==> src/rtl/sc_game_status_tracker_if.sv <==
`default_nettype none
// ============================================================================
// Module   : sc_game_status_tracker_if
// Purpose  : Strobe/flag bundle between the game state machine (master) and
//            the game status tracker datapath (slave).
// Signals  : CLEAR_InLow, ClearLost_InLow, LifesSignal_InBUS[1:0],
//            TransitionCounter1_InLow, TRANSITIONTIME_InLow  (FSM -> tracker)
//            LifesZero_OutLow, WIN_OutLow, TransitionDone_OutLow,
//            Lives_OutBUS[LIFE_W], Level_OutBUS[LEVEL_W]      (tracker -> FSM)
// Revision : 1.0 - initial release
// ============================================================================
interface sc_game_status_tracker_if #(
    parameter int LIFE_W  = 3,
    parameter int LEVEL_W = 3
);
    logic               SC_GAMESTATUS_CLEAR_InLow;
    logic               SC_GAMESTATUS_ClearLost_InLow;
    logic [1:0]         SC_GAMESTATUS_LifesSignal_InBUS;
    logic               SC_GAMESTATUS_TransitionCounter1_InLow;
    logic               SC_GAMESTATUS_TRANSITIONTIME_InLow;
    logic               SC_GAMESTATUS_LifesZero_OutLow;
    logic               SC_GAMESTATUS_WIN_OutLow;
    logic               SC_GAMESTATUS_TransitionDone_OutLow;
    logic [LIFE_W-1:0]  SC_GAMESTATUS_Lives_OutBUS;
    logic [LEVEL_W-1:0] SC_GAMESTATUS_Level_OutBUS;

    // FSM side
    modport master (
        output SC_GAMESTATUS_CLEAR_InLow,
        output SC_GAMESTATUS_ClearLost_InLow,
        output SC_GAMESTATUS_LifesSignal_InBUS,
        output SC_GAMESTATUS_TransitionCounter1_InLow,
        output SC_GAMESTATUS_TRANSITIONTIME_InLow,
        input  SC_GAMESTATUS_LifesZero_OutLow,
        input  SC_GAMESTATUS_WIN_OutLow,
        input  SC_GAMESTATUS_TransitionDone_OutLow,
        input  SC_GAMESTATUS_Lives_OutBUS,
        input  SC_GAMESTATUS_Level_OutBUS
    );

    // Tracker side
    modport slave (
        input  SC_GAMESTATUS_CLEAR_InLow,
        input  SC_GAMESTATUS_ClearLost_InLow,
        input  SC_GAMESTATUS_LifesSignal_InBUS,
        input  SC_GAMESTATUS_TransitionCounter1_InLow,
        input  SC_GAMESTATUS_TRANSITIONTIME_InLow,
        output SC_GAMESTATUS_LifesZero_OutLow,
        output SC_GAMESTATUS_WIN_OutLow,
        output SC_GAMESTATUS_TransitionDone_OutLow,
        output SC_GAMESTATUS_Lives_OutBUS,
        output SC_GAMESTATUS_Level_OutBUS
    );
endinterface
`default_nettype wire

==> src/rtl/sc_game_status_tracker.sv <==
`default_nettype none
// ============================================================================
// Module   : sc_game_status_tracker
// Purpose  : Datapath partner of the game state machine. Holds lives, level
//            and the inter-level transition timer, and returns the
//            lives-zero / win / transition-done flags the FSM branches on.
// Ports    : SC_GAMESTATUS_CLOCK_50     - clock, rising edge
//            SC_GAMESTATUS_RESET_InHigh - synchronous active-high reset
//            bus (slave modport)        - FSM strobes in, flags/counts out
// Options  : SC_GAMESTATUS_BONUSLIFE_EN - when defined, every level
//            increment landing on a nonzero multiple of BONUS_LEVEL grants
//            one extra life (saturating). Undefined: no bonus logic.
// Revision : 1.0 - initial release
// ============================================================================
module sc_game_status_tracker #(
    parameter int LIFE_W            = 3,
    parameter int INIT_LIVES        = 3,
    parameter int MAX_LIVES         = 7,
    parameter int LEVEL_W           = 3,
    parameter int NUM_LEVELS        = 4,
    parameter int TRANS_W           = 26,
    parameter int TRANSITION_CYCLES = 50_000_000,
    parameter int BONUS_LEVEL       = 2
) (
    input  wire logic                  SC_GAMESTATUS_CLOCK_50,
    input  wire logic                  SC_GAMESTATUS_RESET_InHigh,
    sc_game_status_tracker_if.slave    bus
);

    localparam logic [LIFE_W-1:0]  c_init_lives = LIFE_W'(INIT_LIVES);
    localparam logic [LIFE_W-1:0]  c_max_lives  = LIFE_W'(MAX_LIVES);
    localparam logic [LEVEL_W-1:0] c_level_win  = LEVEL_W'(NUM_LEVELS);
    localparam logic [LEVEL_W-1:0] c_level_sat  = LEVEL_W'(NUM_LEVELS + 1);
    localparam logic [TRANS_W-1:0] c_timer_last = TRANS_W'(TRANSITION_CYCLES - 1);

    // Elaboration-time guard against parameter sets the counters cannot honour.
    generate
        if (MAX_LIVES > (2**LIFE_W - 1) || INIT_LIVES > MAX_LIVES ||
            TRANSITION_CYCLES < 2 || BONUS_LEVEL < 1 ||
            (NUM_LEVELS + 1) > (2**LEVEL_W - 1)) begin : g_bad_params
            $error("sc_game_status_tracker: illegal parameter combination");
        end
    endgenerate

    logic [LIFE_W-1:0]  r_lives;
    logic [LEVEL_W-1:0] r_level;
    logic [TRANS_W-1:0] r_timer;

    logic               w_clear;
    logic               w_inc;
    logic               w_dec;
    logic               w_level_step;
    logic [LEVEL_W-1:0] w_level_next;
    logic               w_bonus;
    logic [1:0]         w_up;
    logic [1:0]         w_net_up;
    logic [LIFE_W+1:0]  w_lives_sum;
    logic [LIFE_W-1:0]  w_lives_next;

    assign w_clear = ~bus.SC_GAMESTATUS_CLEAR_InLow | ~bus.SC_GAMESTATUS_ClearLost_InLow;
    assign w_inc   = (bus.SC_GAMESTATUS_LifesSignal_InBUS == 2'b01);
    assign w_dec   = (bus.SC_GAMESTATUS_LifesSignal_InBUS == 2'b10);

    // Level advances once per low strobe cycle until it reaches the win value.
    assign w_level_step = ~bus.SC_GAMESTATUS_TransitionCounter1_InLow && (r_level != c_level_sat);
    assign w_level_next = w_level_step ? (r_level + LEVEL_W'(1)) : r_level;

`ifdef SC_GAMESTATUS_BONUSLIFE_EN
    // Level after a step is always nonzero, so only the multiple test remains.
    assign w_bonus = w_level_step && ((int'(w_level_next) % BONUS_LEVEL) == 0);
`else
    assign w_bonus = 1'b0;
`endif

    // Bonus and the player's own inc/dec are merged into one net delta so a
    // simultaneous bonus and decrement cancel exactly, and +2 saturates once.
    assign w_up        = {1'b0, w_inc} + {1'b0, w_bonus};
    assign w_net_up    = w_up - {1'b0, w_dec};
    assign w_lives_sum = {2'b00, r_lives} + {{LIFE_W{1'b0}}, w_net_up};

    always_comb begin
        w_lives_next = r_lives;
        if (w_dec && (w_up == 2'd0)) begin
            if (r_lives != '0) begin
                w_lives_next = r_lives - LIFE_W'(1);
            end
        end else if (w_up > {1'b0, w_dec}) begin
            if (w_lives_sum > {2'b00, c_max_lives}) begin
                w_lives_next = c_max_lives;
            end else begin
                w_lives_next = w_lives_sum[LIFE_W-1:0];
            end
        end
    end

    always_ff @(posedge SC_GAMESTATUS_CLOCK_50) begin
        if (SC_GAMESTATUS_RESET_InHigh) begin
            r_lives <= c_init_lives;
            r_level <= '0;
            r_timer <= '0;
        end else begin
            if (w_clear) begin
                r_lives <= c_init_lives;
                r_level <= '0;
            end else begin
                r_lives <= w_lives_next;
                r_level <= w_level_next;
            end

            // Timer holds at its last value while run stays requested so the
            // done flag remains asserted until the FSM releases it.
            if (bus.SC_GAMESTATUS_TRANSITIONTIME_InLow || ~bus.SC_GAMESTATUS_CLEAR_InLow) begin
                r_timer <= '0;
            end else if (r_timer != c_timer_last) begin
                r_timer <= r_timer + TRANS_W'(1);
            end
        end
    end

    assign bus.SC_GAMESTATUS_LifesZero_OutLow      = ~(r_lives == '0);
    assign bus.SC_GAMESTATUS_WIN_OutLow            = ~(r_level > c_level_win);
    assign bus.SC_GAMESTATUS_TransitionDone_OutLow = ~(r_timer == c_timer_last);
    assign bus.SC_GAMESTATUS_Lives_OutBUS          = r_lives;
    assign bus.SC_GAMESTATUS_Level_OutBUS          = r_level;

endmodule
`default_nettype wire

==> src/flat_wrapper.sv <==
// flat-port wrapper written by rule: the top's interface ports become plain ports
module sc_game_status_tracker_flat 
#(
    parameter int LIFE_W            = 3,
    parameter int INIT_LIVES        = 3,
    parameter int MAX_LIVES         = 7,
    parameter int LEVEL_W           = 3,
    parameter int NUM_LEVELS        = 4,
    parameter int TRANS_W           = 26,
    parameter int TRANSITION_CYCLES = 50_000_000,
    parameter int BONUS_LEVEL       = 2
)
  (SC_GAMESTATUS_CLOCK_50, SC_GAMESTATUS_RESET_InHigh, bus_SC_GAMESTATUS_CLEAR_InLow, bus_SC_GAMESTATUS_ClearLost_InLow, bus_SC_GAMESTATUS_LifesSignal_InBUS, bus_SC_GAMESTATUS_TransitionCounter1_InLow, bus_SC_GAMESTATUS_TRANSITIONTIME_InLow, bus_SC_GAMESTATUS_LifesZero_OutLow, bus_SC_GAMESTATUS_WIN_OutLow, bus_SC_GAMESTATUS_TransitionDone_OutLow, bus_SC_GAMESTATUS_Lives_OutBUS, bus_SC_GAMESTATUS_Level_OutBUS);
  sc_game_status_tracker_if #(.LIFE_W(LIFE_W), .LEVEL_W(LEVEL_W)) bus_i ();
  input  wire logic SC_GAMESTATUS_CLOCK_50;
  input  wire logic SC_GAMESTATUS_RESET_InHigh;
  input wire logic [$bits(bus_i.SC_GAMESTATUS_CLEAR_InLow)-1:0] bus_SC_GAMESTATUS_CLEAR_InLow;
  input wire logic [$bits(bus_i.SC_GAMESTATUS_ClearLost_InLow)-1:0] bus_SC_GAMESTATUS_ClearLost_InLow;
  input wire logic [$bits(bus_i.SC_GAMESTATUS_LifesSignal_InBUS)-1:0] bus_SC_GAMESTATUS_LifesSignal_InBUS;
  input wire logic [$bits(bus_i.SC_GAMESTATUS_TransitionCounter1_InLow)-1:0] bus_SC_GAMESTATUS_TransitionCounter1_InLow;
  input wire logic [$bits(bus_i.SC_GAMESTATUS_TRANSITIONTIME_InLow)-1:0] bus_SC_GAMESTATUS_TRANSITIONTIME_InLow;
  output wire logic [$bits(bus_i.SC_GAMESTATUS_LifesZero_OutLow)-1:0] bus_SC_GAMESTATUS_LifesZero_OutLow;
  output wire logic [$bits(bus_i.SC_GAMESTATUS_WIN_OutLow)-1:0] bus_SC_GAMESTATUS_WIN_OutLow;
  output wire logic [$bits(bus_i.SC_GAMESTATUS_TransitionDone_OutLow)-1:0] bus_SC_GAMESTATUS_TransitionDone_OutLow;
  output wire logic [$bits(bus_i.SC_GAMESTATUS_Lives_OutBUS)-1:0] bus_SC_GAMESTATUS_Lives_OutBUS;
  output wire logic [$bits(bus_i.SC_GAMESTATUS_Level_OutBUS)-1:0] bus_SC_GAMESTATUS_Level_OutBUS;
  assign bus_i.SC_GAMESTATUS_CLEAR_InLow = bus_SC_GAMESTATUS_CLEAR_InLow;
  assign bus_i.SC_GAMESTATUS_ClearLost_InLow = bus_SC_GAMESTATUS_ClearLost_InLow;
  assign bus_i.SC_GAMESTATUS_LifesSignal_InBUS = bus_SC_GAMESTATUS_LifesSignal_InBUS;
  assign bus_i.SC_GAMESTATUS_TransitionCounter1_InLow = bus_SC_GAMESTATUS_TransitionCounter1_InLow;
  assign bus_i.SC_GAMESTATUS_TRANSITIONTIME_InLow = bus_SC_GAMESTATUS_TRANSITIONTIME_InLow;
  assign bus_SC_GAMESTATUS_LifesZero_OutLow = bus_i.SC_GAMESTATUS_LifesZero_OutLow;
  assign bus_SC_GAMESTATUS_WIN_OutLow = bus_i.SC_GAMESTATUS_WIN_OutLow;
  assign bus_SC_GAMESTATUS_TransitionDone_OutLow = bus_i.SC_GAMESTATUS_TransitionDone_OutLow;
  assign bus_SC_GAMESTATUS_Lives_OutBUS = bus_i.SC_GAMESTATUS_Lives_OutBUS;
  assign bus_SC_GAMESTATUS_Level_OutBUS = bus_i.SC_GAMESTATUS_Level_OutBUS;
  sc_game_status_tracker #(.LIFE_W(LIFE_W), .INIT_LIVES(INIT_LIVES), .MAX_LIVES(MAX_LIVES), .LEVEL_W(LEVEL_W), .NUM_LEVELS(NUM_LEVELS), .TRANS_W(TRANS_W), .TRANSITION_CYCLES(TRANSITION_CYCLES), .BONUS_LEVEL(BONUS_LEVEL)) u_core (.SC_GAMESTATUS_CLOCK_50(SC_GAMESTATUS_CLOCK_50), .SC_GAMESTATUS_RESET_InHigh(SC_GAMESTATUS_RESET_InHigh), .bus(bus_i));
endmodule
==> config.mk <==
export PLATFORM = asap7
export DESIGN_NAME = sc_game_status_tracker_flat
export DESIGN_NICKNAME = d
export VERILOG_FILES = /design/src/rtl/sc_game_status_tracker_if.sv /design/src/rtl/sc_game_status_tracker.sv /design/src/flat_wrapper.sv
export SDC_FILE = /design/constraint.sdc
export NUM_CORES = 1
export LEC_CHECK = 0
export ABC_AREA = 1
export BUFFER_PORTS_ARGS = -buffer_cell BUFx4_ASAP7_75t_R
export CORE_MARGIN = 2
export CORE_UTILIZATION = 54
export CORNER = BC
export CTS_BUF_LIST = BUFx4_ASAP7_75t_R BUFx8_ASAP7_75t_R BUFx16f_ASAP7_75t_R
export DETAILED_ROUTE_END_ITERATION = 16
export PLACE_DENSITY = 0.86
export SLEW_MARGIN = 20
export SYNTH_ARGS = -nofsm -noshare
export SYNTH_HDL_FRONTEND = slang
export SYNTH_SLANG_ARGS = --single-unit
==> constraint.sdc <==
# times in ps, capacitances in fF
create_clock -name SC_GAMESTATUS_CLOCK_50 -period 160 [get_ports SC_GAMESTATUS_CLOCK_50]
set_input_delay 16 -clock SC_GAMESTATUS_CLOCK_50 [delete_from_list [all_inputs] [get_ports SC_GAMESTATUS_CLOCK_50]]
set_output_delay 16 -clock SC_GAMESTATUS_CLOCK_50 [all_outputs]
set_load 0.5 [all_outputs]
==> asap7_excerpts/config.mk <==
# Some lines of asap7/config.mk
# The design's config.mk overrides what is set with ?=.
export DONT_USE_CELLS          = *x1p*_ASAP7* *xp*_ASAP7*
export DONT_USE_CELLS          += SDF* ICG*
export PLACE_DENSITY ?= 0.60
export MIN_ROUTING_LAYER       ?= M2
export MIN_CLK_ROUTING_LAYER   ?= M4
export MAX_ROUTING_LAYER       ?= M7
==> asap7_excerpts/tech.lef <==
# Some lines of asap7/lef/asap7_tech_1x_201209.lef
LAYER M2
  TYPE ROUTING ;
  DIRECTION HORIZONTAL ;
  WIDTH 0.018 ;
  PITCH 0.045 0.036 ;
END M2
LAYER M3
  TYPE ROUTING ;
  DIRECTION VERTICAL ;
  PITCH 0.036 ;
  WIDTH 0.018 ;
END M3
LAYER M4
  TYPE ROUTING ;
  DIRECTION HORIZONTAL ;
  PITCH 0.048 ;
  WIDTH 0.024 ;
END M4
LAYER M5
  TYPE ROUTING ;
  DIRECTION VERTICAL ;
  PITCH 0.048 ;
  WIDTH 0.024 ;
END M5
LAYER M6
  TYPE ROUTING ;
  DIRECTION HORIZONTAL ;
  PITCH 0.064 ;
  WIDTH 0.032 ;
END M6
LAYER M7
  TYPE ROUTING ;
  DIRECTION VERTICAL ;
  PITCH 0.064 ;
  WIDTH 0.032 ;
  TYPE ROUTING ;
  DIRECTION VERTICAL ;
END M7
# Some lines of asap7/lef/asap7sc7p5t_28_R_1x_220121a.lef
SITE asap7sc7p5t
  CLASS CORE ;
  SIZE 0.054 BY 0.270 ;
END asap7sc7p5t
==> asap7_excerpts/setRC.tcl <==
# Some lines of asap7/setRC.tcl
# kohm/um and fF/um, for estimates until the routed wires are extracted.
set_layer_rc -layer M2 -resistance 4.62311E-02 -capacitance 1.84542E-01
set_layer_rc -layer M3 -resistance 3.63251E-02 -capacitance 1.53955E-01
set_layer_rc -layer M4 -resistance 2.03083E-02 -capacitance 1.89434E-01
set_layer_rc -layer M5 -resistance 1.93005E-02 -capacitance 1.71593E-01
set_layer_rc -layer M6 -resistance 1.18619E-02 -capacitance 1.76146E-01
set_layer_rc -layer M7 -resistance 1.25311E-02 -capacitance 1.47030E-01
set_wire_rc -signal -resistance 3.23151E-02 -capacitance 1.73323E-01
set_wire_rc -clock -resistance 5.13971E-02 -capacitance 1.44549E-01
==> asap7_excerpts/cells.lib <==
/* An excerpt, not the whole library; the values are those that the flow read. It holds, for a
   selection of cell families, the type with the most total area after synthesis (run 1). Some cells
   of the worst setup path after layout (run 1) are included. Some of that path's arcs have their
   delay table, in full. Units and nominal conditions, the same in each file, are given once.
   Everything else is left out. */
/* asap7/lib/NLDM/asap7sc7p5t_AO_RVT_FF_nldm_211120.lib.gz */
library (asap7sc7p5t_AO_RVT_FF_nldm_211120) {
  delay_model : table_lookup;
  capacitive_load_unit (1,ff);
  leakage_power_unit : "1pW";
  time_unit : "1ps";
  voltage_unit : "1V";
  nom_temperature : 0;
  nom_voltage : 0.77;
  operating_conditions (PVT_0P77V_0C) {
    process : 1;
    temperature : 0;
    voltage : 0.77;
  }
  cell (AOI21x1_ASAP7_75t_R) {
    area : 0.11664;
    leakage_power () {
      value : 80.7926;
    }
    pin (Y) {
      direction : output;
      function : "(!A1 * !B) + (!A2 * !B)";
      max_capacitance : 23.04;
    }
    pin (A1) {
      direction : input;
      capacitance : 1.23979;
      rise_capacitance : 1.22328;
      fall_capacitance : 1.23979;
    }
    pin (A2) {
      direction : input;
      capacitance : 1.08977;
      rise_capacitance : 1.08884;
      fall_capacitance : 1.08977;
    }
    pin (B) {
      direction : input;
      capacitance : 1.24162;
      rise_capacitance : 1.24162;
      fall_capacitance : 1.23913;
    }
  }
}
/* asap7/lib/NLDM/asap7sc7p5t_INVBUF_RVT_FF_nldm_220122.lib.gz */
library (asap7sc7p5t_INVBUF_RVT_FF_nldm_211120) {
  cell (INVx1_ASAP7_75t_R) {
    area : 0.04374;
    leakage_power () {
      value : 32.6162;
    }
    pin (Y) {
      direction : output;
      function : "!A";
      max_capacitance : 46.08;
    }
    pin (A) {
      direction : input;
      capacitance : 0.683716;
      rise_capacitance : 0.683678;
      fall_capacitance : 0.683716;
    }
  }
}
/* asap7/lib/NLDM/asap7sc7p5t_SIMPLE_RVT_FF_nldm_211120.lib.gz */
library (asap7sc7p5t_SIMPLE_RVT_FF_nldm_250407) {
  lu_table_template (delay_template_7x7) {
    variable_1 : input_net_transition;
    variable_2 : total_output_net_capacitance;
  }
  cell (AND3x1_ASAP7_75t_R) {
    area : 0.08748;
    pin (Y) {
      direction : output;
      function : "(A * B * C)";
      max_capacitance : 46.08;
      timing () {
        related_pin : "A";
        timing_sense : positive_unate;
        timing_type : combinational;
        cell_rise (delay_template_7x7) {
          index_1 ("5, 10, 20, 40, 80, 160, 320");
          index_2 ("0.72, 1.44, 2.88, 5.76, 11.52, 23.04, 46.08");
          values ( \
            "16.0344, 18.6404, 23.0903, 31.0843, 46.3355, 76.5464, 136.823", \
            "17.3127, 19.9042, 24.3472, 32.3537, 47.6155, 77.8285, 138.107", \
            "19.8466, 22.4517, 26.9087, 34.9106, 50.1874, 80.3965, 140.697", \
            "23.2598, 25.891, 30.4629, 38.6268, 53.9673, 84.1819, 144.492", \
            "28.0943, 30.7526, 35.2763, 43.4149, 58.9087, 89.3045, 149.595", \
            "34.8629, 37.6854, 42.2992, 50.426, 65.7889, 96.2693, 156.899", \
            "44.3464, 47.5245, 52.4611, 60.7998, 76.2058, 106.644, 167.15" \
          );
        }
      }
    }
    pin (A) {
      direction : input;
      capacitance : 0.653322;
      rise_capacitance : 0.652422;
      fall_capacitance : 0.653322;
    }
    pin (B) {
      direction : input;
      capacitance : 0.612447;
      rise_capacitance : 0.612447;
      fall_capacitance : 0.601276;
    }
    pin (C) {
      direction : input;
      capacitance : 0.645417;
      rise_capacitance : 0.645417;
      fall_capacitance : 0.633478;
    }
  }
  cell (NAND2x1_ASAP7_75t_R) {
    area : 0.08748;
    cell_leakage_power : 73.0228;
    leakage_power () {
      value : 73.0228;
    }
    pin (Y) {
      direction : output;
      function : "(!A) + (!B)";
      max_capacitance : 46.08;
    }
    pin (A) {
      direction : input;
      capacitance : 1.07898;
      rise_capacitance : 1.07898;
      fall_capacitance : 1.04531;
    }
    pin (B) {
      direction : input;
      capacitance : 1.08055;
      rise_capacitance : 1.07894;
      fall_capacitance : 1.08055;
    }
  }
  cell (NAND3x1_ASAP7_75t_R) {
    area : 0.16038;
    pin (Y) {
      direction : output;
      function : "(!A) + (!B) + (!C)";
      max_capacitance : 46.08;
      timing () {
        related_pin : "B";
        timing_sense : negative_unate;
        timing_type : combinational;
        cell_fall (delay_template_7x7) {
          index_1 ("5, 10, 20, 40, 80, 160, 320");
          index_2 ("0.72, 1.44, 2.88, 5.76, 11.52, 23.04, 46.08");
          values ( \
            "6.46489, 7.92245, 10.7867, 16.4619, 27.7854, 50.3906, 95.598", \
            "7.39257, 9.00735, 11.9068, 17.6037, 28.9277, 51.5575, 96.7517", \
            "8.5827, 10.4548, 13.7875, 19.7356, 31.0854, 53.7185, 98.9277", \
            "9.99631, 12.3912, 16.458, 23.3216, 35.3422, 58.007, 103.246", \
            "10.968, 14.2238, 19.666, 28.327, 42.36, 66.5594, 111.866", \
            "10.3277, 14.9019, 22.3271, 34.0246, 52.087, 80.522, 128.941", \
            "6.11377, 12.363, 22.4742, 38.4342, 62.6784, 99.2801, 156.794" \
          );
        }
      }
    }
    pin (A) {
      direction : input;
      capacitance : 1.42068;
      rise_capacitance : 1.41627;
      fall_capacitance : 1.42068;
    }
    pin (B) {
      direction : input;
      capacitance : 1.38196;
      rise_capacitance : 1.38196;
      fall_capacitance : 1.33708;
    }
    pin (C) {
      direction : input;
      capacitance : 1.33341;
      rise_capacitance : 1.33341;
      fall_capacitance : 1.28371;
    }
  }
  cell (NOR2x1_ASAP7_75t_R) {
    area : 0.08748;
    cell_leakage_power : 45.8729;
    leakage_power () {
      value : 45.8729;
    }
    pin (Y) {
      direction : output;
      function : "(!A * !B)";
      max_capacitance : 46.08;
    }
    pin (A) {
      direction : input;
      capacitance : 1.08944;
      rise_capacitance : 1.05275;
      fall_capacitance : 1.08944;
    }
    pin (B) {
      direction : input;
      capacitance : 1.10419;
      rise_capacitance : 1.10419;
      fall_capacitance : 1.10223;
    }
  }
}
/* asap7/lib/NLDM/asap7sc7p5t_SEQ_RVT_FF_nldm_220123.lib */
library (asap7sc7p5t_SEQ_RVT_FF_nldm_220123) {
  cell (DFFHQNx1_ASAP7_75t_R) {
    area : 0.2916;
    leakage_power () {
      value : 150.698;
    }
    pin (QN) {
      direction : output;
      function : "IQN";
      max_capacitance : 46.08;
    }
    pin (CLK) {
      direction : input;
      capacitance : 0.52201;
      rise_capacitance : 0.517449;
      fall_capacitance : 0.52201;
    }
    pin (D) {
      direction : input;
      capacitance : 0.62135;
      rise_capacitance : 0.62135;
      fall_capacitance : 0.619256;
    }
    ff (IQN,IQNN) {
      clocked_on : "CLK";
      next_state : "!D";
    }
  }
}
# ---- The excerpt's cells in the synthesized netlist (run 1)
# cell_type count total_area_um2
set synth_cells_by_type {}
lappend synth_cells_by_type {DFFHQNx1 32 9.331}
lappend synth_cells_by_type {NOR2x1 31 2.712}
lappend synth_cells_by_type {NAND2x1 23 2.012}
lappend synth_cells_by_type {AOI21x1 17 1.983}
lappend synth_cells_by_type {INVx1 31 1.356}
lappend synth_cells_by_type {AND3x1 12 1.050}
lappend synth_cells_by_type {NAND3x1 6 0.962}
lappend synth_cells_by_type {{other types (23)} 77 8.835}
lappend synth_cells_by_type {total 229 28.241}

# ---- Slew, load and delay along the final worst setup path (run 1)
# Loads are pin plus wire capacitance. Wire resistance can move a delay away from a plain table lookup.
dict set report layout_path_start {
  path_kind {flip-flop to output port}
  launch_clk_at_ps 41.5
}
# cell_type pins edge_in_out input_wire_delay_ps input_slew_ps fanout load_cap_fF cell_delay_ps
set layout_arcs {}
lappend layout_arcs {DFFHQNx2 {CLK to QN} {rise to fall} 0.0 17.1 5 4.66 51.2}
lappend layout_arcs {NOR2x1 {A to Y} {fall to rise} 0.7 27.3 2 1.68 13.7}
lappend layout_arcs {AND3x1 {A to Y} {rise to rise} 0.2 18.2 1 1.47 22.0}
lappend layout_arcs {NAND3x1 {B to Y} {rise to fall} 0.1 14.1 1 0.75 8.0}
lappend layout_arcs {OR4x1 {A to Y} {fall to fall} 0.1 10.6 1 1.36 25.4}
lappend layout_arcs {BUFx4f {A to Y} {fall to fall} 0.1 13.4 1 0.67 13.8}
dict set report layout_path_end {
  arrival_ps 177.0
  required_ps 144.0
  path_slack_ps -33.0
}

==> reports/summary.json, run 1 <==
{
  "drtAntennaViolNets": {"value": 0},
  "vdd.ir_drop.worst": {"value": 3930, "unit": "uV"},
  "placedInstanceArea": {"value": 34.6, "unit": "um^2"},
  "wl_m4": {"value": 41, "unit": "um"},
  "num_antenna_cells": {"value": 0},
  "num-nets-final": {"value": 318},
  "share_of_the_clock_period_used_by_the_worst_path": {"value": 1.21},
  "m3_wirelength": {"value": 303, "unit": "um"},
  "detailedPlacementHpwl": {"value": 394, "unit": "um"},
  "hold_path_class": {"value": "in -> reg"},
  "htree_levels": {"value": 2},
  "synth_warnings": {"value": 1},
  "powerDensity": {"value": 14600, "unit": "nW/um^2"},
  "clkSinkCount": {"value": 32},
  "fraction_of_registers_with_async_set_reset": {"value": 0},
  "postLayoutSetupSlackWorst": {"value": -33.0, "unit": "ps"},
  "worst_ep_arrival_time": {"value": 177, "unit": "ps"},
  "upper_clock_frequency_limit": {"value": 5180, "unit": "MHz"},
  "synthToLayoutAreaGrowth": {"value": 36.1, "unit": "%"},
  "grt_first_pass_wirelength": {"value": 872, "unit": "um"},
  "drt-pass1-iter-count": {"value": 3},
  "critPathKind": {"value": "reg -> out"},
  "floorplan.die_area": {"value": 126, "unit": "um^2"},
  "netlist-cell-type-count": {"value": 30},
  "violations_in_the_final_reports": {"value": "setup timing"},
  "setup_viol_count_final": {"value": 20},
  "floorplan.initialDensity": {"value": 0.564},
  "via_count": {"value": 2144},
  "status": {"value": "finished, violations left"},
  "detail_route.wirelength": {"value": 547, "unit": "um"},
  "grt_remaining_overflow": {"value": 0},
  "startpoint": {"value": "u_core.r_timer[17]"},
  "max_cap_viol_count": {"value": 0},
  "final_design_area_no_fill": {"value": 38.4, "unit": "um^2"},
  "chipWidth": {"value": 11.2, "unit": "um"},
  "slew_headroom": {"value": 0.849},
  "min_period": {"value": 193, "unit": "ps"},
  "cts_root_buffer": {"value": "BUFx4_ASAP7_75t_R"},
  "post_synth_instance_area": {"value": 28.2, "unit": "um^2"},
  "placed_cells": {"value": 330},
  "cp-end-kind": {"value": "output port"},
  "avgViaCountPerCell": {"value": 5.92},
  "reg2reg_depth": {"value": 9},
  "postSynthNetCount": {"value": 238},
  "floorplan.die.height": {"value": 11.2, "unit": "um"},
  "place_ws": {"value": -20.2, "unit": "ps"},
  "fraction_of_final_layout_cells_with_drive_strength_greater_than_1": {"value": 0.468},
  "grt_start_max_net_pins": {"value": 13},
  "detail_route.wirelength.m2": {"value": 187, "unit": "um"},
  "post_layout_nonfiller_instances": {"value": 362},
  "worst-slew-pin-transition": {"value": 48.2, "unit": "ps"},
  "final-max-slew-violation-count": {"value": 0},
  "rsz0062_at_grt": {"value": "true"},
  "clkLatencyLatePin": {"value": 42, "unit": "ps"},
  "post_synthesis_sequential_area_ratio": {"value": 0.330},
  "routabilityCongestion": {"value": 0.508},
  "cts_made_buffers": {"value": 5},
  "critPathRequiredTime": {"value": 144, "unit": "ps"},
  "storage_element_area": {"value": 9.39, "unit": "um^2"},
  "worst_clock_skew": {"value": 3.15, "unit": "ps"},
  "finalSetupTns": {"value": -217, "unit": "ps"},
  "hold_violations": {"value": 0},
  "clock_tree_from_tritoncts": {"value": "built"},
  "yosys_register_bits": {"value": 32},
  "fillCellCount": {"value": 244},
  "route.detailed.drc": {"value": 0},
  "cp-start-kind": {"value": "flip-flop"},
  "synth_cells": {"value": 229},
  "clkSlewWorstSetupHoldPaths": {"value": 17, "unit": "ps"},
  "static-leakage-power": {"value": 28.5, "unit": "nW"},
  "design.portCount": {"value": 17},
  "syn_avg_cell_area": {"value": 0.123, "unit": "um^2"},
  "min_delay_startpoint": {"value": "bus_SC_GAMESTATUS_TransitionCounter1_InLow"},
  "gr-usage-all-layers": {"value": 0.0530},
  "placement.io_buffers": {"value": 16},
  "flip_flop_cell_with_the_highest_count_after_synthesis": {"value": "DFFHQNx1_ASAP7_75t_R"},
  "drt_iter0_drc": {"value": 51},
  "first_global_vias": {"value": 2031},
  "cts_buffer_depth": {"value": 2},
  "worst_r2r_startpoint": {"value": "u_core.r_timer[0]"},
  "worst_hold_stages": {"value": 4},
  "floorplan.rows": {"value": 26},
  "finalHoldWorstSlack": {"value": 7.20, "unit": "ps"},
  "multi_input_area": {"value": 17.9, "unit": "um^2"},
  "core_region_area": {"value": 50.0, "unit": "um^2"},
  "post_drt_wl_per_cell": {"value": 1.51, "unit": "um"},
  "critical_path.max_fanout": {"value": 5}
}
## synth_stat cells, types with 2 or more instances
cell                   n  area share
AND2x2_ASAP7_75t_R     7       0.022
AND3x1_ASAP7_75t_R    12       0.037
AND4x1_ASAP7_75t_R     5       0.018
AO21x1_ASAP7_75t_R     9       0.028
AOI21x1_ASAP7_75t_R   17       0.070
BUFx3_ASAP7_75t_R      4       0.012
DFFHQNx1_ASAP7_75t_R  32        0.33
INVx1_ASAP7_75t_R     31       0.048
NAND2x1_ASAP7_75t_R   23       0.071
NAND2x2_ASAP7_75t_R    5       0.026
NAND3x1_ASAP7_75t_R    6       0.034
NOR2x1_ASAP7_75t_R    31       0.096
NOR2x2_ASAP7_75t_R     6       0.031
OA21x2_ASAP7_75t_R     5       0.018
OAI21x1_ASAP7_75t_R   11       0.045
OR2x2_ASAP7_75t_R      2      0.0062
OR4x1_ASAP7_75t_R      4       0.014
XNOR2x2_ASAP7_75t_R    4       0.023
XOR2x2_ASAP7_75t_R     4       0.023
## what timing repair did
action | 4_1_cts | 5_1_grt
endpoints found under the setup margin | 7 | 26
gates resized for setup | 10 | 15
hold buffers | 1 | 0
gates cloned | 0 | 0
hold endpoints to repair | 1 | 0
pin swaps | 10 | 36
setup buffers | 10 | 16
## worst max-delay path, stage by stage (launching register included)
cell                  delay (ps)
DFFHQNx2_ASAP7_75t_R          51
NOR2x1_ASAP7_75t_R            14
AND3x1_ASAP7_75t_R            22
NAND3x1_ASAP7_75t_R            8
OR4x1_ASAP7_75t_R             25
BUFx4f_ASAP7_75t_R            14
## flip-flops by register name, indices dropped and copies added, names as in the netlist
register and count:
u_core.bus.SC_GAMESTATUS_Level_OutBUS 3, u_core.bus.SC_GAMESTATUS_Lives_OutBUS 3, u_core.r_timer 26
## final timing paths
kind                                         endpoint  slack, ps
max reg2reg                        u_core.r_timer[17]        -20
min reg2reg                        u_core.r_timer[15]         42
max           bus_SC_GAMESTATUS_TransitionDone_OutLow        -33
min          u_core.bus.SC_GAMESTATUS_Level_OutBUS[0]          7
## where the power goes
group          internal [mW]  switching (mW)
sequential             0.302         0.00133
combinational         0.0267          0.0254
clock                 0.0947           0.110
## cell type report
class,count,area share
Tap cell,52,0.0394
Clock inverter,2,0.00341
Timing Repair Buffer,78,0.190
Sequential cell,32,0.244
Multi-Input combinational cell,159,0.465
Inverter,33,0.0417
Clock buffer,6,0.0159
## cell usage in the layout (no fill, tap or decap)
cell,Yosys,final
INVx3_ASAP7_75t_R,1,2
BUFx4_ASAP7_75t_R,0,19
DFFHQNx1_ASAP7_75t_R,32,28
OA211x2_ASAP7_75t_R,1,1
OAI21x1_ASAP7_75t_R,11,11
DFFHQNx2_ASAP7_75t_R,0,4
AOI211x1_ASAP7_75t_R,1,1
BUFx6f_ASAP7_75t_R,0,4
BUFx4f_ASAP7_75t_R,0,3
NOR2x1_ASAP7_75t_R,31,28
OA21x2_ASAP7_75t_R,5,5
XNOR2x2_ASAP7_75t_R,4,4
AO21x1_ASAP7_75t_R,9,8
INVx1_ASAP7_75t_R,31,25
AND4x1_ASAP7_75t_R,5,5
BUFx2_ASAP7_75t_R,1,1
NOR2x2_ASAP7_75t_R,6,9
OR3x1_ASAP7_75t_R,1,1
NAND2x1_ASAP7_75t_R,23,21
NAND3x1_ASAP7_75t_R,6,4
XOR2x2_ASAP7_75t_R,4,4
AND3x4_ASAP7_75t_R,0,1
NAND3x2_ASAP7_75t_R,0,2
AOI21x1_ASAP7_75t_R,17,17
NAND2x2_ASAP7_75t_R,5,7
INVx4_ASAP7_75t_R,0,1
AND3x2_ASAP7_75t_R,1,1
AO21x2_ASAP7_75t_R,0,1
AND2x4_ASAP7_75t_R,1,2
OR4x1_ASAP7_75t_R,4,4
NOR3x2_ASAP7_75t_R,0,1
BUFx3_ASAP7_75t_R,4,57
FAx1_ASAP7_75t_R,1,1
OR4x2_ASAP7_75t_R,1,1
AND2x2_ASAP7_75t_R,7,6
INVx2_ASAP7_75t_R,1,7
AND3x1_ASAP7_75t_R,12,11
OR2x2_ASAP7_75t_R,2,2
## through the flow
stage                util  power [mW]
floorplan               -       0.347
global placement    0.692       0.364
detailed placement  0.692       0.364
CTS                 0.733       0.561
global route        0.768       0.575
finish              0.768       0.560
## per-layer routing
layer | track usage | part of all wire
M3 | 0.118 | 0.55
M4 | 0.0176 | 0.075
M2 | 0.102 | 0.34
M6 | 0 | 0
M5 | 0.0168 | 0.026
M7 | 0 | 0
## cell families (layout without fill, tap and decap cells)
logic type	Yosys count	after routing	synth area share
compound gates	44	44	0.172
xor+xnor	8	8	0.0454
fa+ha+maj	1	1	0.00723
buf+inv	38	119	0.0676
flops	32	32	0.330
simple gates	106	106	0.377
(Power assumes the default switching activity.)
==> run 2: changes to the inputs <==
- GPL_TIMING_DRIVEN: default -> 0
- PLACE_DENSITY: 0.86 -> default
- PLACE_DENSITY_LB_ADDON: default -> 0.3
==> run 2 against run 1 <==
Compared with the run above: the run still ends with setup timing unresolved; core utilization down 1.3 points; global-route usage down 0.31 points; worst setup slack better by 7.9 ps; clock skew down 0.23 ps.
==> reports/summary.json, run 2 (same netlist as run 1, synthesis figures left out) <==
{
  "powerDensity": {"value": 14800, "unit": "nW/um^2", "change": "+1.8%"},
  "floorplan.die_area": {"value": 126, "unit": "um^2", "change": "unchanged"},
  "post_drt_wl_per_cell": {"value": 1.40, "unit": "um", "change": "-7.3%"},
  "largest_register_ffs": {"value": 26, "change": "unchanged"},
  "cts_buffer_depth": {"value": 2, "change": "unchanged"},
  "cp-start-kind": {"value": "flip-flop"},
  "final_common_cell": {"value": "BUFx3_ASAP7_75t_R"},
  "synthToLayoutAreaGrowth": {"value": 33.8, "unit": "%"},
  "share_of_the_clock_period_used_by_the_worst_path": {"value": 1.16, "change": "-0.0497"},
  "hold_path_class": {"value": "in -> reg"},
  "detailedPlacementHpwl": {"value": 339, "unit": "um", "change": "-14%"},
  "clock_tree_from_tritoncts": {"value": "built"},
  "postLayoutSetupSlackWorst": {"value": -25.0, "unit": "ps", "change": "+7.95 ps"},
  "first_global_vias": {"value": 1949, "change": "-4.0%"},
  "critical_path.max_fanout": {"value": 3, "change": "-2"},
  "max_cap_viol_count": {"value": 0, "change": "unchanged"},
  "worst-slew-pin-transition": {"value": 47.3, "unit": "ps", "change": "-0.845 ps"},
  "clkSinkCount": {"value": 32, "change": "unchanged"},
  "grt_first_pass_wirelength": {"value": 826, "unit": "um", "change": "-5.3%"},
  "drt-pass1-iter-count": {"value": 4, "change": "+1"},
  "finalPower": {"value": 561, "unit": "uW", "change": "about the same"},
  "cts_made_buffers": {"value": 5, "change": "unchanged"},
  "clkSlewWorstSetupHoldPaths": {"value": 16, "unit": "ps", "change": "about the same"},
  "final_design_area_no_fill": {"value": 37.8, "unit": "um^2", "change": "-1.7%"},
  "core_region_area": {"value": 50.0, "unit": "um^2", "change": "unchanged"},
  "finalHoldWorstSlack": {"value": 9.03, "unit": "ps", "change": "+1.83 ps"},
  "fillCellCount": {"value": 241, "change": "-1.2%"},
  "slew_headroom": {"value": 0.852, "change": "+0.00264"},
  "htree_levels": {"value": 2, "change": "unchanged"},
  "num-nets-final": {"value": 308, "change": "-3.1%"},
  "critPathKind": {"value": "reg -> out"},
  "detail_route.wirelength": {"value": 493, "unit": "um", "change": "-9.9%"},
  "drtAntennaViolNets": {"value": 0, "change": "unchanged"},
  "cts_root_buffer": {"value": "BUFx4_ASAP7_75t_R"},
  "floorplan.die.height": {"value": 11.2, "unit": "um", "change": "unchanged"},
  "placedInstanceArea": {"value": 31.7, "unit": "um^2", "change": "-8.5%"},
  "chipWidth": {"value": 11.2, "unit": "um", "change": "unchanged"},
  "cp-end-kind": {"value": "output port"},
  "gr-usage-all-layers": {"value": 0.0499, "change": "-0.00308"},
  "num_antenna_cells": {"value": 0, "change": "unchanged"},
  "vdd.ir_drop.worst": {"value": 3640, "unit": "uV", "change": "-7.3%"},
  "largest-register": {"value": "u_core.r_timer"},
  "final-max-slew-violation-count": {"value": 0, "change": "unchanged"},
  "design.portCount": {"value": 17, "change": "unchanged"},
  "floorplan.rows": {"value": 26, "change": "unchanged"},
  "upper_clock_frequency_limit": {"value": 5400, "unit": "MHz", "change": "+4.3%"},
  "static-leakage-power": {"value": 27.3, "unit": "nW", "change": "-4.1%"},
  "floorplan.initialDensity": {"value": 0.564, "change": "unchanged"},
  "violations_in_the_final_reports": {"value": "setup timing"},
  "avgViaCountPerCell": {"value": 5.88, "change": "-0.71%"},
  "route.detailed.drc": {"value": 0, "change": "unchanged"},
  "commonest_cells_after_routing_fill_and_taps_aside": {"value": "BUFx3_ASAP7_75t_R, NOR2x1_ASAP7_75t_R, INVx1_ASAP7_75t_R"},
  "min_period": {"value": 185, "unit": "ps", "change": "-7.95 ps"},
  "clkLatencyLatePin": {"value": 41, "unit": "ps", "change": "about the same"},
  "drt_iter0_drc": {"value": 37, "change": "-27%"},
  "status": {"value": "finished, violations left"},
  "hold_violations": {"value": 0, "change": "unchanged"},
  "placement.io_buffers": {"value": 16, "change": "unchanged"},
  "routabilityCongestion": {"value": 0.512, "change": "+0.93%"},
  "rsz0062_at_grt": {"value": "true"},
  "worst_clock_skew": {"value": 2.92, "unit": "ps", "change": "-0.234 ps"},
  "grt_remaining_overflow": {"value": 0, "change": "unchanged"},
  "fraction_of_final_layout_cells_with_drive_strength_greater_than_1": {"value": 0.470, "change": "+0.00226"},
  "critPathRequiredTime": {"value": 144, "unit": "ps", "change": "about the same"},
  "place_ws": {"value": -29.2, "unit": "ps", "change": "-9.02 ps"},
  "worst_ep_arrival_time": {"value": 169, "unit": "ps", "change": "-8 ps"},
  "via_count": {"value": 2070, "change": "-3.5%"},
  "setup_viol_count_final": {"value": 14, "change": "-30%"},
  "grt_start_max_net_pins": {"value": 11, "change": "-2"}
}
==> run 2: per-layer routing <==
layer  global-route usage  routed length [um]
M2                  0.109                 195
M3                 0.0974                 250
M4                 0.0202                  38
M5                 0.0152                  10
M6                      0                   0
M7                      0                   0
==> run 2: path summary, 6_finish.rpt <==
kind,start,cells past startpoint,slack (ps),endpoint
worst min register to register,u_core.r_timer[24],1,43,u_core.r_timer[24]
worst max register to register,u_core.r_timer[1],8,-10,u_core.r_timer[17]
worst min-delay path,bus_SC_GAMESTATUS_TransitionCounter1_InLow,4,9,u_core.bus.SC_GAMESTATUS_Level_OutBUS[0]
worst max-delay path,u_core.r_timer[12],5,-25,bus_SC_GAMESTATUS_TransitionDone_OutLow
==> run 2: power breakdown <==
part / internal (mW) / total (mW) / switching [mW]
Sequential: 0.303 / 0.305 / 0.00179
Combinational: 0.0244 / 0.0482 / 0.0237
Clock: 0.106 / 0.208 / 0.102
Total: 0.433 / 0.561 / 0.127
==> run 2: repair_timing <==
action,in CTS,in global routing
pin swaps,22,16
setup endpoints to repair,23,25
hold buffers,1,0
endpoints found under the hold margin,1,0
resized for setup,19,11
setup buffers,28,21
==> run 2: worst max-delay path, stage by stage (launching register included) <==
cell,delay [ps]
DFFHQNx2_ASAP7_75t_R,47
NOR2x2_ASAP7_75t_R,11
AND2x4_ASAP7_75t_R,18
INVx2_ASAP7_75t_R,8
OR4x1_ASAP7_75t_R,28
BUFx4f_ASAP7_75t_R,14
==> run 2: layout make-up <==
class	count	area, um^2	share of cell area
Buffer	4	0.335	0.00887
Clock buffer	7	0.714	0.0189
Clock inverter	1	0.0583	0.00154
Inverter	33	1.57	0.0417
Multi-Input combinational cell	159	18.2	0.481
Sequential cell	32	9.45	0.250
Tap cell	52	1.52	0.0401
Timing Repair Buffer	64	5.96	0.158
==> run 2: through the flow <==
step / cells / TNS [ps] / utilization
after floorplan: 229 / -49.0 / -
after global placement: 297 / -255 / 0.633
after detailed placement: 297 / -273 / 0.633
after CTS: 334 / -51.7 / 0.716
after global routing: 352 / -161 / 0.755
final: 352 / -75.2 / 0.755
==> run 3: changes to the inputs <==
- SETUP_SLACK_MARGIN: default -> 40.0
==> run 3 against run 2 <==
Compared with the run above: the flow still finishes with violations (setup timing); first-iteration DRC count up 11%; via count up 2.8%; power up 6.0%; global-route usage up 0.47 points; register-to-register slack worse by 8 ps; wire length up 14%; fmax about the same; design area up 4.2%; cell count up 2.8%; highest routed layer unchanged; sequential cell count unchanged; clock power up 13%; clock skew down 0.67 ps; critical path type unchanged.
==> reports/summary.json, run 3 (same netlist as run 1, synthesis figures left out) <==
{
  "powerDensity": {"value": 15100, "unit": "nW/um^2", "change": "+1.7%"},
  "worst_path_max_delay_cell": {"value": "DFFHQNx1_ASAP7_75t_R"},
  "static-leakage-power": {"value": 30.4, "unit": "nW", "change": "+11%"},
  "cp-end-kind": {"value": "output port"},
  "critPathRequiredTime": {"value": 144, "unit": "ps", "change": "about the same"},
  "floorplan.die.height": {"value": 11.2, "unit": "um", "change": "unchanged"},
  "p_seq_frac": {"value": 0.512, "change": "-0.031"},
  "detailedPlacementHpwl": {"value": 353, "unit": "um", "change": "+4.2%"},
  "fraction_of_final_layout_cells_with_drive_strength_greater_than_1": {"value": 0.497, "change": "+0.0268"},
  "grt_first_pass_wirelength": {"value": 892, "unit": "um", "change": "+8.0%"},
  "share_of_the_clock_period_used_by_the_worst_path": {"value": 1.16, "change": "about the same"},
  "storage_element_area": {"value": 9.42, "unit": "um^2", "change": "-0.31%"},
  "placed_cells": {"value": 297, "change": "unchanged"},
  "post_drt_wl_per_cell": {"value": 1.55, "unit": "um", "change": "+10%"},
  "design.portCount": {"value": 17, "change": "unchanged"},
  "gr-usage-all-layers": {"value": 0.0546, "change": "+0.00470"},
  "clkLatencyLatePin": {"value": 41, "unit": "ps", "change": "about the same"},
  "placement.io_buffers": {"value": 16, "change": "unchanged"},
  "via_count": {"value": 2128, "change": "+2.8%"},
  "slew_headroom": {"value": 0.859, "change": "+0.00704"},
  "finalSetupTns": {"value": -231, "unit": "ps", "change": "-156 ps"},
  "internal-power": {"value": 464, "unit": "uW", "change": "+7.1%"},
  "power_frac_clock": {"value": 0.394, "change": "+0.023"},
  "min_period": {"value": 185, "unit": "ps", "change": "+0.0168 ps"},
  "clkSinkCount": {"value": 32, "change": "unchanged"},
  "cp-start-kind": {"value": "flip-flop"},
  "grt_start_max_net_pins": {"value": 11, "change": "unchanged"},
  "worstPathCellList": {"value": "BUFx3 -> NOR2x2 -> AND3x1 -> NAND3x1 -> OR4x1 -> BUFx4f"},
  "vdd.ir_drop.worst": {"value": 4450, "unit": "uV", "change": "+22%"},
  "drt_iter0_drc": {"value": 41, "change": "+11%"},
  "cts_root_buffer": {"value": "BUFx4_ASAP7_75t_R"},
  "cts_buffer_depth": {"value": 2, "change": "unchanged"},
  "final_common_cell": {"value": "BUFx3_ASAP7_75t_R"},
  "finalPower": {"value": 595, "unit": "uW", "change": "+6.0%"},
  "critical_path.max_fanout": {"value": 2, "change": "-1"},
  "multi_input_area": {"value": 17.9, "unit": "um^2", "change": "-1.3%"},
  "final_design_area_no_fill": {"value": 39.4, "unit": "um^2", "change": "+4.2%"},
  "fillCellCount": {"value": 220, "change": "-8.7%"},
  "family_of_cells_with_the_greatest_summed_delay_on_the_critical_path": {"value": "simple AND/OR/NAND/NOR gates"},
  "cpPeakStageDelay": {"value": 35, "unit": "ps", "change": "-12 ps"},
  "hold_violations": {"value": 0, "change": "unchanged"},
  "largest_register_ffs": {"value": 26, "change": "unchanged"},
  "clkSlewWorstSetupHoldPaths": {"value": 16, "unit": "ps", "change": "about the same"},
  "largest-register": {"value": "u_core.r_timer"},
  "synthToLayoutAreaGrowth": {"value": 39.5, "unit": "%"},
  "critPathKind": {"value": "reg -> out"},
  "num_antenna_cells": {"value": 0, "change": "unchanged"},
  "hold_path_class": {"value": "in -> reg"},
  "cts_made_buffers": {"value": 5, "change": "unchanged"},
  "finalHoldWorstSlack": {"value": 8.43, "unit": "ps", "change": "-0.599 ps"},
  "chipWidth": {"value": 11.2, "unit": "um", "change": "unchanged"},
  "max_cap_viol_count": {"value": 0, "change": "unchanged"},
  "first_global_vias": {"value": 2015, "change": "+3.4%"},
  "setup_viol_count_final": {"value": 26, "change": "+12"},
  "worst-slew-pin-transition": {"value": 45.1, "unit": "ps", "change": "-2.25 ps"},
  "route.detailed.drc": {"value": 0, "change": "unchanged"},
  "final-max-slew-violation-count": {"value": 0, "change": "unchanged"},
  "postLayoutSetupSlackWorst": {"value": -25.0, "unit": "ps", "change": "-0.0168 ps"},
  "upper_clock_frequency_limit": {"value": 5400, "unit": "MHz", "change": "about the same"},
  "switchingPower": {"value": 130, "unit": "uW", "change": "+2.3%"},
  "place_ws": {"value": -30.2, "unit": "ps", "change": "-0.928 ps"},
  "drtAntennaViolNets": {"value": 0, "change": "unchanged"},
  "avgViaCountPerCell": {"value": 5.88, "change": "about the same"},
  "routabilityCongestion": {"value": 0.503, "change": "-1.8%"},
  "combPwrFrac": {"value": 0.094, "change": "+0.008"},
  "floorplan.die_area": {"value": 126, "unit": "um^2", "change": "unchanged"},
  "violations_in_the_final_reports": {"value": "setup timing"},
  "status": {"value": "finished, violations left"},
  "htree_levels": {"value": 2, "change": "unchanged"},
  "worst_clock_skew": {"value": 2.25, "unit": "ps", "change": "-0.669 ps"},
  "core_region_area": {"value": 50.0, "unit": "um^2", "change": "unchanged"},
  "post_layout_nonfiller_instances": {"value": 362, "change": "+2.8%"},
  "detail_route.wirelength": {"value": 560, "unit": "um", "change": "+14%"},
  "num-nets-final": {"value": 318, "change": "+3.2%"},
  "floorplan.initialDensity": {"value": 0.564, "change": "unchanged"},
  "rsz0062_at_grt": {"value": "true"},
  "final_util": {"value": 0.787, "change": "+0.0321"},
  "commonest_cells_after_routing_fill_and_taps_aside": {"value": "BUFx3_ASAP7_75t_R, NOR2x1_ASAP7_75t_R, DFFHQNx1_ASAP7_75t_R"},
  "critical_path.n_buffers_inverters": {"value": 2, "change": "unchanged"},
  "drt-pass1-iter-count": {"value": 3, "change": "-1"},
  "clock_tree_from_tritoncts": {"value": "built"},
  "placedInstanceArea": {"value": 31.7, "unit": "um^2", "change": "about the same"},
  "grt_remaining_overflow": {"value": 0, "change": "unchanged"},
  "worst_ep_arrival_time": {"value": 169, "unit": "ps", "change": "about the same"},
  "floorplan.rows": {"value": 26, "change": "unchanged"},
  "power_switching_share": {"value": 0.219, "change": "-0.00802"}
}
-- run 3: changes by cell type in the layout (fill, tap and decap cells not counted), sizes merged --
cell and change:
INV -1, BUF +11
-- run 3: worst reg2reg max path: stages, from the launching register on --
cell                  delay (ps)
DFFHQNx1_ASAP7_75t_R          45
NOR2x2_ASAP7_75t_R            14
BUFx3_ASAP7_75t_R             16
BUFx6f_ASAP7_75t_R            12
NAND2x2_ASAP7_75t_R           10
NOR2x2_ASAP7_75t_R            11
NAND2x2_ASAP7_75t_R           15
NOR2x2_ASAP7_75t_R            15
NAND2x1_ASAP7_75t_R           13
AND3x2_ASAP7_75t_R            21
-- run 3: per-layer routing --
metal / vias up / wire [um] / global-route usage
M6: 0 / 0 / 0
M1: 891 / - / -
M2: 1085 / 200 / 0.113
M4: 23 / 43 / 0.0160
M7: - / 0 / 0
M5: 0 / 9 / 0.0129
M3: 129 / 307 / 0.119
-- run 3: path summary, 6_finish.rpt --
kind	startpoint	endpoint	slack, ps	depth (start not counted)
min reg2reg	u_core.r_timer[15]	u_core.r_timer[15]	41	1
min	bus_SC_GAMESTATUS_TransitionCounter1_InLow	u_core.bus.SC_GAMESTATUS_Level_OutBUS[0]	8	4
max reg2reg	u_core.r_timer[0]	u_core.r_timer[17]	-19	9
max	u_core.r_timer[17]	bus_SC_GAMESTATUS_TransitionDone_OutLow	-25	6
-- run 3: power by group through the flow --
stage	combinational [mW]	sequential [mW]	clock, mW
after global placement	0.0429	0.315	0
after floorplan	0.0320	0.315	0
after detailed placement	0.0435	0.315	0
after CTS	0.0536	0.304	0.237
final	0.0559	0.304	0.234
after global routing	0.0579	0.304	0.247
-- run 3: layout make-up --
type	count	area share
sequential	32	0.239
tap	52	0.0385
buffer	5	0.0107
clock buffer	8	0.0226
multi-input combinational	159	0.456
inverter	33	0.0433
timing repair buffer	73	0.190
-- run 3: what timing repair did --
item,CTS,global route
hold endpoints to repair,1,0
setup buffers,42,14
pin swaps,26,15
gates resized for setup,45,7
cloned,0,0
hold buffers,1,0
setup endpoints to repair,38,39
